## src/rtl/uart_cmd_ctrl_if.sv

```systemverilog
// Handshake and bus bundle for uart_cmd_ctrl: UART receive/transmit byte streams and the register bus.
// The master modport is the sequencer's view; the slave modport is the view of the cores around it.
interface uart_cmd_ctrl_if;
  logic       rx_vld;
  logic [7:0] rx_data;
  logic       rx_perr;
  logic       reg_wr;
  logic       reg_rd;
  logic [7:0] reg_addr;
  logic [7:0] reg_wdata;
  logic [7:0] reg_rdata;
  logic       reg_ack;
  logic       tx_busy;
  logic       tx_req;
  logic [7:0] tx_data;
  logic       pkt_err;

  modport master (
    input  rx_vld, rx_data, rx_perr, reg_rdata, reg_ack, tx_busy,
    output reg_wr, reg_rd, reg_addr, reg_wdata, tx_req, tx_data, pkt_err
  );

  modport slave (
    output rx_vld, rx_data, rx_perr, reg_rdata, reg_ack, tx_busy,
    input  reg_wr, reg_rd, reg_addr, reg_wdata, tx_req, tx_data, pkt_err
  );
endinterface

```

## src/rtl/uart_cmd_ctrl.sv

```systemverilog
// Serial command sequencer: assembles CMD/ADDR/DATA/TRL packets, issues one register access, returns one response byte.
// Optional inter-byte timeout is enabled by defining UART_CMD_TIMEOUT_EN.
module uart_cmd_ctrl #(
  parameter int TIMEOUT_CYC = 2000
) (
  input logic             clk,
  input logic             rst,
  uart_cmd_ctrl_if.master bus
);

  localparam logic [7:0] CMD_WR  = 8'h20;
  localparam logic [7:0] CMD_RD  = 8'h21;
  localparam logic [7:0] TRAILER = 8'hAA;
  localparam logic [7:0] WR_RESP = 8'h55;

  if (TIMEOUT_CYC < 2 || TIMEOUT_CYC > 65535) begin : g_bad_timeout
    $error("uart_cmd_ctrl: TIMEOUT_CYC must lie in 2..65535");
  end

  typedef enum logic [2:0] {
    S_CMD, S_ADR, S_DAT, S_TRL, S_EXE, S_RDW, S_TX
  } state_t;

  state_t     r_state;
  logic       r_is_rd;
  logic       r_reg_wr;
  logic       r_reg_rd;
  logic [7:0] r_reg_addr;
  logic [7:0] r_reg_wdata;
  logic       r_tx_req;
  logic [7:0] r_tx_data;
  logic       r_pkt_err;

  logic w_cmd_ok;
  logic w_trl_ok;
  logic w_timeout;

  assign w_cmd_ok = !bus.rx_perr && (bus.rx_data == CMD_WR || bus.rx_data == CMD_RD);
  assign w_trl_ok = !bus.rx_perr && (bus.rx_data == TRAILER);

`ifdef UART_CMD_TIMEOUT_EN
  localparam logic [15:0] TO_LAST = 16'(TIMEOUT_CYC - 1);
  logic [15:0] r_tocnt;
  logic        w_in_pkt;

  assign w_in_pkt  = (r_state == S_ADR) || (r_state == S_DAT) || (r_state == S_TRL);
  assign w_timeout = w_in_pkt && !bus.rx_vld && (r_tocnt == TO_LAST);
`else
  assign w_timeout = 1'b0;
`endif

  // Strobes default low each cycle; responses are issued one cycle after tx_busy is seen low.
  always_ff @(posedge clk) begin
    if (rst) begin
      r_state     <= S_CMD;
      r_is_rd     <= 1'b0;
      r_reg_wr    <= 1'b0;
      r_reg_rd    <= 1'b0;
      r_reg_addr  <= 8'h00;
      r_reg_wdata <= 8'h00;
      r_tx_req    <= 1'b0;
      r_tx_data   <= 8'h00;
      r_pkt_err   <= 1'b0;
`ifdef UART_CMD_TIMEOUT_EN
      r_tocnt     <= 16'h0000;
`endif
    end else begin
      r_reg_wr  <= 1'b0;
      r_reg_rd  <= 1'b0;
      r_tx_req  <= 1'b0;
      r_pkt_err <= 1'b0;

      case (r_state)
        S_CMD: begin
          if (bus.rx_vld) begin
            if (w_cmd_ok) begin
              r_is_rd <= bus.rx_data[0];
              r_state <= S_ADR;
            end else begin
              r_pkt_err <= 1'b1;
            end
          end
        end
        S_ADR: begin
          if (bus.rx_vld) begin
            if (bus.rx_perr) begin
              r_pkt_err <= 1'b1;
              r_state   <= S_CMD;
            end else begin
              r_reg_addr <= bus.rx_data;
              r_state    <= S_DAT;
            end
          end else if (w_timeout) begin
            r_pkt_err <= 1'b1;
            r_state   <= S_CMD;
          end
        end
        S_DAT: begin
          if (bus.rx_vld) begin
            if (bus.rx_perr) begin
              r_pkt_err <= 1'b1;
              r_state   <= S_CMD;
            end else begin
              r_reg_wdata <= bus.rx_data;
              r_state     <= S_TRL;
            end
          end else if (w_timeout) begin
            r_pkt_err <= 1'b1;
            r_state   <= S_CMD;
          end
        end
        // The access strobe is launched here so it appears the cycle right after the trailer.
        S_TRL: begin
          if (bus.rx_vld) begin
            if (w_trl_ok) begin
              r_reg_wr <= !r_is_rd;
              r_reg_rd <= r_is_rd;
              r_state  <= S_EXE;
            end else begin
              r_pkt_err <= 1'b1;
              r_state   <= S_CMD;
            end
          end else if (w_timeout) begin
            r_pkt_err <= 1'b1;
            r_state   <= S_CMD;
          end
        end
        S_EXE: begin
          if (bus.rx_vld) r_pkt_err <= 1'b1;
          if (r_is_rd) begin
            r_state <= S_RDW;
          end else begin
            r_tx_data <= WR_RESP;
            if (!bus.tx_busy) begin
              r_tx_req <= 1'b1;
              r_state  <= S_CMD;
            end else begin
              r_state <= S_TX;
            end
          end
        end
        S_RDW: begin
          if (bus.rx_vld) r_pkt_err <= 1'b1;
          if (bus.reg_ack) begin
            r_tx_data <= bus.reg_rdata;
            if (!bus.tx_busy) begin
              r_tx_req <= 1'b1;
              r_state  <= S_CMD;
            end else begin
              r_state <= S_TX;
            end
          end
        end
        S_TX: begin
          if (bus.rx_vld) r_pkt_err <= 1'b1;
          if (!bus.tx_busy) begin
            r_tx_req <= 1'b1;
            r_state  <= S_CMD;
          end
        end
        default: r_state <= S_CMD;
      endcase

`ifdef UART_CMD_TIMEOUT_EN
      if (w_in_pkt && !bus.rx_vld && !w_timeout) r_tocnt <= r_tocnt + 16'd1;
      else                                       r_tocnt <= 16'h0000;
`endif
    end
  end

  assign bus.reg_wr    = r_reg_wr;
  assign bus.reg_rd    = r_reg_rd;
  assign bus.reg_addr  = r_reg_addr;
  assign bus.reg_wdata = r_reg_wdata;
  assign bus.tx_req    = r_tx_req;
  assign bus.tx_data   = r_tx_data;
  assign bus.pkt_err   = r_pkt_err;

endmodule

```

## src/flat_wrapper.sv

```systemverilog
// flat-port wrapper written by rule: the top's interface ports become plain ports
module uart_cmd_ctrl_flat 
#(
  parameter int TIMEOUT_CYC = 2000
)
  (clk, rst, bus_rx_vld, bus_rx_data, bus_rx_perr, bus_reg_rdata, bus_reg_ack, bus_tx_busy, bus_reg_wr, bus_reg_rd, bus_reg_addr, bus_reg_wdata, bus_tx_req, bus_tx_data, bus_pkt_err);
  uart_cmd_ctrl_if bus_i ();
  input logic clk;
  input logic rst;
  input wire logic [$bits(bus_i.rx_vld)-1:0] bus_rx_vld;
  input wire logic [$bits(bus_i.rx_data)-1:0] bus_rx_data;
  input wire logic [$bits(bus_i.rx_perr)-1:0] bus_rx_perr;
  input wire logic [$bits(bus_i.reg_rdata)-1:0] bus_reg_rdata;
  input wire logic [$bits(bus_i.reg_ack)-1:0] bus_reg_ack;
  input wire logic [$bits(bus_i.tx_busy)-1:0] bus_tx_busy;
  output wire logic [$bits(bus_i.reg_wr)-1:0] bus_reg_wr;
  output wire logic [$bits(bus_i.reg_rd)-1:0] bus_reg_rd;
  output wire logic [$bits(bus_i.reg_addr)-1:0] bus_reg_addr;
  output wire logic [$bits(bus_i.reg_wdata)-1:0] bus_reg_wdata;
  output wire logic [$bits(bus_i.tx_req)-1:0] bus_tx_req;
  output wire logic [$bits(bus_i.tx_data)-1:0] bus_tx_data;
  output wire logic [$bits(bus_i.pkt_err)-1:0] bus_pkt_err;
  assign bus_i.rx_vld = bus_rx_vld;
  assign bus_i.rx_data = bus_rx_data;
  assign bus_i.rx_perr = bus_rx_perr;
  assign bus_i.reg_rdata = bus_reg_rdata;
  assign bus_i.reg_ack = bus_reg_ack;
  assign bus_i.tx_busy = bus_tx_busy;
  assign bus_reg_wr = bus_i.reg_wr;
  assign bus_reg_rd = bus_i.reg_rd;
  assign bus_reg_addr = bus_i.reg_addr;
  assign bus_reg_wdata = bus_i.reg_wdata;
  assign bus_tx_req = bus_i.tx_req;
  assign bus_tx_data = bus_i.tx_data;
  assign bus_pkt_err = bus_i.pkt_err;
  uart_cmd_ctrl #(.TIMEOUT_CYC(TIMEOUT_CYC)) u_core (.clk(clk), .rst(rst), .bus(bus_i));
endmodule
```

## config.mk

```make
export PLATFORM = ihp-sg13g2
export DESIGN_NAME = uart_cmd_ctrl_flat
export DESIGN_NICKNAME = d
export VERILOG_FILES = /design/src/rtl/uart_cmd_ctrl_if.sv /design/src/rtl/uart_cmd_ctrl.sv /design/src/flat_wrapper.sv
export SDC_FILE = /design/constraint.sdc
export NUM_CORES = 1
export LEC_CHECK = 0
export ABC_AREA = 1
export BUFFER_PORTS_ARGS = -buffer_cell sg13g2_buf_2
export CAP_MARGIN = 20
export CORE_ASPECT_RATIO = 0.5
export CORE_MARGIN = 25
export CORE_UTILIZATION = 35
export DETAILED_ROUTE_END_ITERATION = 6
export PLACE_DENSITY_LB_ADDON = 0.2
export SLEW_MARGIN = 20
export SYNTH_ARGS = -nofsm -noshare
export SYNTH_HDL_FRONTEND = slang
export SYNTH_SLANG_ARGS = --single-unit
export TNS_END_PERCENT = 20
```

## constraint.sdc

```tcl
create_clock -name clk -period 1.3 [get_ports clk]
set_input_delay 0.195 -clock clk [delete_from_list [all_inputs] [get_ports clk]]
set_output_delay 0.195 -clock clk [all_outputs]
set_load 0.01 [all_outputs]
```

[Word-level counts from Yosys, hierarchy flattened]
Cells that the tools add are included.
Operators by class
  equality and inequality tests: 17
  reductions and logical operators: 15
  bitwise logic cells: 4
  multiplexer cells: 28
Operator list (number)
  2-to-1 mux 3 bit: 10
  case mux 3 bit (7 select lines): 1
  == test 8 x 6 -> 1 bit (second input constant): 2
  2-to-1 mux 8 bit: 2
  case mux 8 bit (2 select lines): 1
  inequality test 2 bit (second input constant): 7
  AND reduction 3 bit: 4
  2-to-1 mux 1 bit: 10
  == test 3 bit (second input constant): 3
  == test 8 bit (second input constant): 1
  AND reduction 7 bit: 1
  == test 3 x 2 -> 1 bit (second input constant): 2
  2-to-1 mux 2 bit: 2
  inverter 1 bit: 4
  case mux 1 bit (4 select lines): 1
  OR reduction 4 bit: 1
  == test 3 x 1 -> 1 bit (second input constant): 1
  logical NOT 3 bit: 1
  case mux 1 bit (3 select lines): 1
  OR reduction 3 bit: 1
  logical AND 1 bit: 2
  logical NOT 1 bit: 2
  inequality test 2 x 1 -> 1 bit (second input constant): 1
  nonzero test 2 bit: 1
  other kinds (2): 2
Word-level totals
  logic and storage cells: 73
  bits in registers: 32
  output and inout bits: 28
  input bits: 22

[Logic depth before layout (Yosys ltp)]
Gate-level depths: netlist (run 1).
  word-level depth: 6
  gate-level depth with buffers: 10
  gate-level depth less buffers: 10

[Worst setup path before layout (run 1)]
Ideal clock, no wire load.
  path type: register to register
  start: register u_core.r_state[0]
  end: register u_core.r_tx_data[0] (netlist: u_core.bus.tx_data[0])
  data arrival time: 0.816 ns
  period minus slack after synthesis: 0.937 ns
  slack: 0.363 ns
  data required time: 1.179 ns
  cell stages (with the launch flop): 10
  setup time: 0.121 ns
  path buffers: 0
  cell sequence: dfrbpq_1 > inv_4 > nor2_2 > nand2_2 > inv_2 > nand2_2 > nand2_2 > inv_4 > nor3_1 > nor2_1
Between the ends
  word-level cells in the longest chain between the ends: 3
  elaborated cells between the ends (all ways): 7
  those cells by class: 4 x eq/ne; 1 x mux; 2 x reduce/logical
Ends and longest elaborated chain
  from (decl): RTL line uart_cmd_ctrl.sv:24  | state_t r_state;
  from (signal assigned): RTL line uart_cmd_ctrl.sv:55  | r_state <= S_CMD;
  from (signal assigned): RTL line uart_cmd_ctrl.sv:78  | r_state <= S_ADR;
  from (signal assigned): RTL line uart_cmd_ctrl.sv:88  | r_state <= S_CMD;
  == test 3 bit: RTL line uart_cmd_ctrl.sv:73  | case (r_state)
  inequality test 2 bit (no source line) or nonzero test 2 bit (tied branches)
  AND reduction 3 bit (no source line)
  to (signal assigned): RTL line uart_cmd_ctrl.sv:145  | r_tx_data <= bus.reg_rdata;
  to (decl): RTL line uart_cmd_ctrl.sv:31  | logic [7:0] r_tx_data;
Several ways; a longest one is shown, not always the timed one.
A chain may end at the register's enable or synchronous reset.

[Final worst setup path (run 1)]
  start: register u_core.r_state[0]
  end: register u_core.r_tx_data[4] (netlist: u_core.bus.tx_data[4])
Same word-level chain as after synthesis.

==> run metrics, run 1 <==
status=complete, no violations; Bufs on Longest Clock Path=2; Core Area=a little under 0.008 sq mm; initial antenna violation count=0; Final #Nets=321; DR WL Metal3=3.069 mm; TritonCTS clock tree=done; DR vias=1483; Core Util, Final=between 40 and 50%; first-pass GRT wire length=around 10 mm; worst slew pin tran=0.1914 ns; Crit-path slowest cell=dfrbpq_1; HPWL Detailed=5.090 mm; Post-route DRC=0; vias in the first global route=approximately 1600; Port Buffers=49; root buf cell=buf_4; CTS Buf Count=9; Pwr per Cell Area=527.7 mW/mm^2; Final Max Slew Viols=0; most frequent cell on the critical path=nand2_2; Crit. End Element=register; # fillers=507; GRT busiest layer=Metal2; Final Hold Fails=0; R2R Setup Slk=between 0.1 and 0.15 ns; MaxCap Viol Count=0; Final TNS setup=0 ns; Yosys reg bits=32; hold_buf cts=0; reg2reg start=u_core.r_state[0]; Metal4 Usage GRT=0%; Metal2 wire length=3.159 mm; Global Route Usage Sum=4.434%; Hold Crit Class=in -> reg; # H-tree levels=3; beginning of the worst hold path=bus_tx_busy; die width=between 150 and 200 um; Syn Area/Cell=14.61 sq um; Worst Path Max Fanout=7; final period utilization=89.44%; vias per std cell=approximately 5; Die Y=114.9 um; CTS clk-pin slew, worst paths=about 0.040 ns; IO Count=50; Area growth syn-to-layout=28.11%; fmax=860.1 MHz; final WL=6.251 mm; CP Cell Sequence=inv_4 -> nor2_2 -> nand2_2 -> inv_2 -> nand2_2 -> nand2_2 -> buf_1 -> o21ai_1 -> nor2_1; type of the worst setup path=reg -> reg; largest net degree at the start of global routing=9; Worst EP required=1.40 ns; PostCTS Resize Cnt=0; Max VDD drop=about 5800 uV; setup repair bufs after CTS=0; Synth top area share=53.14%; LEAKAGE=260.3 nW; Ant. Diodes=0; Slew headroom=92.37%; register area share after synthesis=53.14%; FP Rows=16; Setup Skew=0.003182 ns; type of origin of the critical path=register; Hold Crit Depth=2; Area contributors post-synth=dfrbpq_1 53%, a21oi_1 8.0%, o21ai_1 8.0%; Metal3 usage=~7.7%; minimum clock period=1.163 ns; grt ovf=0; final setup violation count=0; Mapped Area=0.002950 sq mm; area of the die=0.02067 sq mm; DR iter-0 viols=72; Routed WL per cell=21.05 um; tap cells=0; Synth area leader=dfrbpq_1; Initial Util=37.78%; layout cell share with drive strength beyond 1=a little under a quarter; Routed Antenna Nets=0; clk sinks=32; slowest stage delay, CP=0.29 ns; unrepaired setup endpoints after global routing=no; max-fanout violation count=0; Worst Hold Endpoint=u_core.bus.tx_req; R2R cell count=9; GR Metal2 Demand/Resource=10.37%; reg-to-reg endpoint=u_core.bus.tx_data[4]; Critical Path AT=1.27 ns; wire length on Metal4=22 um; Post-Syn Instances=202; Yosys warning count=1; Netlist cell types=21; Clock Latency Late Sink=0.22 ns; first-pass detailed-route iteration total=4; GPL Wtd Cong=0.5113
-- area by class of cell --
| type | instances | area, sq um | area share (%) |
|---|---|---|---|
| multi-input cells | 130 | 1110 | 29.38 |
| tie cells | 32 | 232.2 | 6.145 |
| repair buffers | 60 | 540.7 | 14.31 |
| inverters | 34 | 197.8 | 5.233 |
| clock buffers | 9 | 130.6 | 3.457 |
| flip-flops and latches | 32 | 1568 | 41.48 |
-- how the worst max path moves through the flow --
stage	from	cells after the start	slack, ns	end
final	u_core.r_state[0]	9	0.14	u_core.bus.tx_data[4]
after global routing	u_core.r_state[0]	9	0.02	u_core.bus.tx_data[6]
after CTS	u_core.r_state[0]	9	0.13	u_core.bus.tx_data[4]
after detailed placement	u_core.r_state[0]	9	0.15	u_core.bus.tx_data[4]
after global placement	u_core.r_state[0]	9	0.16	u_core.bus.tx_data[0]
after floorplan	u_core.r_state[0]	9	0.36	u_core.bus.tx_data[0]
-- power breakdown --
group / switching [mW] / internal (mW)
registers: 0.0112 / 1.36
clock network: 0.229 / 0.252
logic: 0.0885 / 0.0546
total: 0.329 / 1.66
-- cells in the mapped netlist, drive strengths merged --
cell type	count
nor4	1
nand3	6
nor3	9
inv	34
dfrbpq	32
nand4	1
nor2	33
o21ai	26
and2	3
tiehi	1
buf	5
nand2	23
nor2b	2
a21oi	26
-- per-layer routing --
layer   part of all wire, %  vias to the layer above
Metal1                    -                      830
Metal2                   51                      641
Metal3                   49                       12
Metal4                 0.35                        0
Metal5                    0                        -
-- through the flow --
step	cells	power, mW	setup WS (ns)	area (sq um)	hold WS [ns]
after floorplan	233	1.463	0.3628	3175	0.2477
after global placement	288	1.526	0.1632	3649	0.2750
after detailed placement	288	1.526	0.1478	3649	0.2784
after CTS	297	2.018	0.1319	3779	0.1057
after global routing	297	2.083	0.01642	3779	0.09046
final	297	1.994	0.1373	3779	0.1177
-- placed cells by master, fill, tap and decap left out --
master,count
buf_2,50
nor2_1,32
dfrbpq_1,32
tiehi,32
inv_1,31
o21ai_1,26
a21oi_1,26
nand2_1,18
buf_4,11
nor3_1,8
buf_1,8
nand3_1,6
nand2_2,5
and2_1,3
inv_4,2
nor2b_1,2
nor3_2,1
nor2_2,1
inv_2,1
nor4_1,1
nand4_1,1
-- critical path, delay by kind of cell, from the launching register on --
kind / cells / cell delay [ns]
buffers and inverters: 3 / 0.28
DFF: 1 / 0.29
and+or+nand+nor: 5 / 0.40
AOI/OAI and AO/OA: 1 / 0.08
-- sequential cells by signal, indices dropped and copies added, names as in the netlist --
name / count
u_core.bus.reg_rd: 1
u_core.bus.reg_addr: 8
u_core.r_is_rd: 1
u_core.r_state: 3
u_core.bus.pkt_err: 1
u_core.bus.tx_data: 8
u_core.bus.tx_req: 1
u_core.bus.reg_wdata: 8
u_core.bus.reg_wr: 1
-- cells by family after synthesis --
family / synth area share (%)
buf+inv: 8.979
simple gates: 21.65
other cells: 0.2460
flops: 53.14
compound gates: 15.99
(Power assumes the default switching activity.)
==> run 2, diff against run 1 <==
--- a/config.mk
+++ b/config.mk
@@ -6,7 +6,7 @@
 export NUM_CORES = 1
 export LEC_CHECK = 0
 export ABC_AREA = 1
-export BUFFER_PORTS_ARGS = -buffer_cell sg13g2_buf_2
+export BUFFER_PORTS_ARGS = -buffer_cell sg13g2_buf_4
 export CAP_MARGIN = 20
 export CORE_ASPECT_RATIO = 0.5
 export CORE_MARGIN = 25
==> run 2 against run 1 <==
Against the previous run: combinational power up 13%; clock skew up 0.00078 ns; critical path depth unchanged; clock-buffer cell count unchanged; clock power down 3%; routed wire length down 0.40%; sequential share of layout area down 2.5 points; die area unchanged; critical path type unchanged; critical endpoint is now u_core.bus.tx_data[0].
==> run metrics, run 2 (same netlist as run 1, synthesis figures left out) <==
LEAKAGE=259.0 nW (-0.51%); FP Rows=16 (unchanged); Inst Count DP=287 (-0.35%); minimum clock period=1.145 ns (-0.01811 ns); clk sinks=32 (unchanged); vias in the first global route=1581 (-0.13%); tap cells=0 (unchanged); status=complete, no violations; # fillers=460 (-9.3%); post-route cell area=0.004024 sq mm (+6.5%); GPL Wtd Cong=0.5141 (+0.55%); Final WS setup=0.1554 ns (+0.01811 ns); type of origin of the critical path=register; Post-route DRC=0 (unchanged); DR WL Metal3=3.009 mm (-2.0%); area taken by multi-input logic gates=0.001110 sq mm (unchanged); final period utilization=88.04% (-1.4 points); Register Area=0.001568 sq mm (unchanged); Metal2 wire length=3.146 mm (-0.41%); commonest non-fill, non-tap cell in the layout=buf_4; Critical Path AT=1.24 ns (-0.03 ns); Routed WL per cell=21.03 um (about the same); Core Area=0.007809 sq mm (unchanged); DR vias=1469 (-0.94%); IO Count=50 (unchanged); Hold Crit Depth=2 (unchanged); hold_buf cts=0 (unchanged); root buf cell=buf_4; Area growth syn-to-layout=36.41%; area of the die=0.02067 sq mm (unchanged); final WL=6.226 mm (-0.40%); R2R cell count=9 (unchanged); Setup Skew=0.003966 ns (+0.0007839 ns); Max VDD drop=4169 uV (-28%); CTS clk-pin slew, worst paths=0.04 ns (about the same); CTS Buf Count=9 (unchanged); first-pass GRT wire length=9.547 mm (-2.8%); unrepaired setup endpoints after global routing=no; Port Buffers=49 (unchanged); max-fanout violation count=0 (unchanged); Final Max Slew Viols=0 (unchanged); fmax=873.7 MHz (+1.6%); Worst Path Max Fanout=7 (unchanged); HPWL Detailed=5.202 mm (+2.2%); PostCTS Resize Cnt=0 (unchanged); initial antenna violation count=0 (unchanged); type of the worst setup path=reg -> reg; Bufs on Longest Clock Path=2 (unchanged); Final TNS setup=0 ns (unchanged); TritonCTS clock tree=done; grt ovf=0 (unchanged); Non-Filler Instances=296 (-0.34%); vias per std cell=4.963 (-0.61%); Setup Slack @ Placement=0.1818 ns (+0.03401 ns); Global Route Usage Sum=4.282% (-0.15 points); final setup violation count=0 (unchanged); setup repair bufs after CTS=0 (unchanged); MaxCap Viol Count=0 (unchanged); die width=179.8 um (unchanged); Routed Antenna Nets=0 (unchanged); Crit. End Element=register; wire length on Metal4=70 um (+220%); largest net degree at the start of global routing=9 (unchanged); Worst EP required=1.39 ns (about the same); Initial Util=37.78% (unchanged); Final Hold Fails=0 (unchanged); Hold Crit Class=in -> reg; Slew headroom=92.15% (-0.22 points); layout cell share with drive strength beyond 1=23.31% (-0.59 points); # H-tree levels=3 (unchanged); first-pass detailed-route iteration total=4 (unchanged); Final #Nets=320 (-0.31%); Post-DP Area=0.003894 sq mm (+6.7%); Ant. Diodes=0 (unchanged); worst slew pin tran=0.1969 ns (+0.005515 ns); Die Y=114.9 um (unchanged); most frequent cells in the layout=58 x buf_4, 32 x nor2_1, 32 x dfrbpq_1, 32 x tiehi, 31 x inv_1; Pwr per Cell Area=496.4 mW/mm^2 (-5.9%); Clock Latency Late Sink=0.22 ns (about the same); DR iter-0 viols=55 (-24%)
[run 2: power breakdown]
group          total, mW  switching, mW  internal, mW
logic              0.162         0.0900        0.0720
clock network      0.466          0.214         0.252
registers           1.37         0.0110          1.36
[run 2: stage by stage]
| step | power [mW] | hold slack (ns) | utilization [%] |
|---|---|---|---|
| final | 1.998 | 0.1249 | 51.53 |
| after global routing | 2.084 | 0.1026 | 51.53 |
| after CTS | 2.018 | 0.1088 | 51.53 |
| after detailed placement | 1.544 | 0.2829 | 49.86 |
| after global placement | 1.542 | 0.2803 | 49.86 |
| after floorplan | 1.463 | 0.2477 | - |
[run 2: cell type report]
type | count | area share, %
clock buffers | 9 | 3.246
inverters | 34 | 4.914
multi-input cells | 130 | 27.59
flip-flops and latches | 32 | 38.95
tie cells | 32 | 5.771
repair buffers | 59 | 19.52
[run 2: path summary, 6_finish.rpt]
kind                            from                 endpoint  slack [ns]
max reg2reg        u_core.r_state[0]    u_core.bus.tx_data[0]        0.16
max                u_core.r_state[0]    u_core.bus.tx_data[0]        0.16
min                              rst        u_core.r_state[2]        0.12
min reg2reg  u_core.bus.reg_wdata[4]  u_core.bus.reg_wdata[4]        0.29
[run 2: layer usage]
metal	GRT usage, %	up-vias	part of all wire [%]
Metal5	0	-	0
Metal4	0	0	1.1
Metal3	7.452	18	48
Metal2	9.980	620	51
Metal1	-	831	-
[run 2: critical path, stage by stage, from the launching register on]
cell and delay (ns):
dfrbpq_1 0.27, inv_4 0.05, nor2_2 0.07, nand2_2 0.12, inv_2 0.09, nand2_2 0.06, nand2_2 0.09, buf_1 0.14
o21ai_1 0.07, nor2_1 0.06
==> run 3, diff against run 2 <==
==> constraint.sdc (replaced) <==
create_clock -name clk -period 1.3 [get_ports clk]
set_input_delay 0.13 -clock clk [delete_from_list [all_inputs] [get_ports clk]]
set_output_delay 0.13 -clock clk [all_outputs]
set_load 0.01 [all_outputs]
==> run 3 against run 2 <==
Against the previous run: clock power grew 2%; power grew 0.18%; die area is the same; sequential share of layout area is essentially flat; clock-buffer cell count is the same; maximum frequency grew 1.3%; clock skew shrank 0.0018 ns; sequential power is essentially flat.
==> run metrics, run 3 (same netlist as run 1, synthesis figures left out) <==
DR vias=1482 (+0.88%); Hold Crit Class=in -> reg; FP Rows=16 (unchanged); die width=179.8 um (unchanged); combinational power share=7.9% (-0.2 points); HPWL Detailed=5.112 mm (-1.7%); Post-route DRC=0 (unchanged); largest net degree at the start of global routing=9 (unchanged); first-pass detailed-route iteration total=4 (unchanged); layout cell share with drive strength beyond 1=22.97% (-0.34 points); # fillers=475 (+3.3%); Power Internal=1.682 mW (about the same); first-pass GRT wire length=9.532 mm (-0.16%); initial antenna violation count=0 (unchanged); root buf cell=buf_4; Crit. End Element=register; GR Metal2 Demand/Resource=10.41% (+0.43 points); type of the worst setup path=reg -> reg; Initial Util=37.78% (unchanged); # H-tree levels=3 (unchanged); LEAKAGE=254.2 nW (-1.9%); Routed WL per cell=20.64 um (-1.9%); P_sw=318.9 uW (+1.3%); Min Hold Slack=0.04850 ns (-0.07636 ns); PostCTS Resize Cnt=0 (unchanged); final setup violation count=0 (unchanged); type of origin of the critical path=register; vias in the first global route=1516 (-4.1%); final period utilization=86.94% (-1.1 points); Metal3 usage=7.571% (+0.12 points); Critical Path AT=1.23 ns (about the same); clk sinks=32 (unchanged); most frequent cells in the layout=58 x buf_4, 32 x nor2_1, 32 x dfrbpq_1, 32 x tiehi, 31 x inv_1; Final Max Slew Viols=0 (unchanged); worst slew pin tran=0.1932 ns (-0.003646 ns); GPL Wtd Cong=0.5110 (-0.60%); fmax=884.8 MHz (+1.3%); CTS Buf Count=9 (unchanged); hold_buf cts=0 (unchanged); Worst EP required=1.40 ns (about the same); Clock Latency Late Sink=0.23 ns (about the same); DR iter-0 viols=82 (+49%); Routed Antenna Nets=0 (unchanged); Ant. Diodes=0 (unchanged); sequential share of power=68.4% (about the same); Global Route Usage Sum=4.409% (+0.13 points); Metal4 Usage GRT=0% (unchanged); max-fanout violation count=0 (unchanged); setup repair bufs after CTS=0 (unchanged); status=complete, no violations; Setup Skew=0.002140 ns (-0.001826 ns); Bufs on Longest Clock Path=2 (unchanged); sw frac=15.93% (+0.18 points); unrepaired setup endpoints after global routing=no; Area growth syn-to-layout=36.35% (about the same); CTS clk-pin slew, worst paths=0.04 ns (about the same); Final TNS setup=0 ns (unchanged); grt ovf=0 (unchanged); minimum clock period=1.130 ns (-0.01437 ns); IO Count=50 (unchanged); vias per std cell=5.007 (+0.88%); area of the die=0.02067 sq mm (unchanged); Max VDD drop=5109 uV (+23%); Worst Path Max Fanout=7 (unchanged); GRT busiest layer=Metal2; Core Area=0.007809 sq mm (unchanged); Slew headroom=92.29% (+0.15 points); final WL=6.108 mm (-1.9%); commonest non-fill, non-tap cell in the layout=buf_4; Port Buffers=49 (unchanged); Pwr per Cell Area=497.5 mW/mm^2 (+0.23%); TritonCTS clock tree=done; clock power share=23.6% (+0.3 points); Final #Nets=320 (unchanged); Final Hold Fails=0 (unchanged); tap cells=0 (unchanged); MaxCap Viol Count=0 (unchanged); Die Y=114.9 um (unchanged)
## run 3: cell types whose count changed in the layout (fill, tap and decap cells not counted)
cell   previous run  this run
buf_1             9        10
buf_2             1         0
## run 3: power by group through the flow
stage / registers (mW) / logic (mW) / clock network [mW]
2_1_floorplan: 1.38 / 0.0783 / 0
3_3_place_gp: 1.38 / 0.158 / 0
3_5_place_dp: 1.38 / 0.159 / 0
4_1_cts: 1.37 / 0.159 / 0.497
5_1_grt: 1.37 / 0.179 / 0.542
6_report: 1.37 / 0.158 / 0.473
## run 3: layout make-up
cell class	count	area, sq um	area share (%)
sequential	32	1568	38.97
tie	32	232.2	5.774
inverter	34	197.8	4.917
multi-input combinational	130	1110	27.61
clock buffer	9	130.6	3.248
timing repair buffer	59	783.8	19.49
## run 3: path summary, 6_finish.rpt
kind | slack [ns] | start | end | depth (start not counted)
max | 0.17 | u_core.r_state[0] | u_core.bus.tx_data[0] | 9
min | 0.05 | bus_tx_busy | u_core.bus.tx_req | 2
min reg2reg | 0.29 | u_core.bus.reg_addr[6] | u_core.bus.reg_addr[6] | 2
max reg2reg | 0.17 | u_core.r_state[0] | u_core.bus.tx_data[0] | 9
## run 3: critical path, stage by stage, from the launching register on
cell and delay, ns:
dfrbpq_1 0.27, inv_4 0.05, nor2_2 0.07, nand2_2 0.12
inv_2 0.08, nand2_2 0.05, nand2_2 0.08, buf_1 0.15
o21ai_1 0.08, nor2_1 0.06
## run 3: metal layers
layer / share of wire (%) / wire, um / up-vias
Metal5: 0 / 0 / -
Metal4: 0.44 / 27 / 0
Metal3: 49 / 2993 / 7
Metal2: 51 / 3087 / 641
Metal1: - / - / 834
## run 3: metrics by stage
step | total power, mW | area [sq um] | setup WS (ns) | std cells | utilization (%)
after floorplan | 1.463 | 3175 | 0.3628 | 233 | -
after global placement | 1.542 | 3892 | 0.2030 | 287 | 49.84
after detailed placement | 1.543 | 3892 | 0.1895 | 287 | 49.84
after CTS | 2.026 | 4023 | 0.1752 | 296 | 51.51
after global routing | 2.091 | 4023 | 0.03718 | 296 | 51.51
final | 2.001 | 4023 | 0.1698 | 296 | 51.51
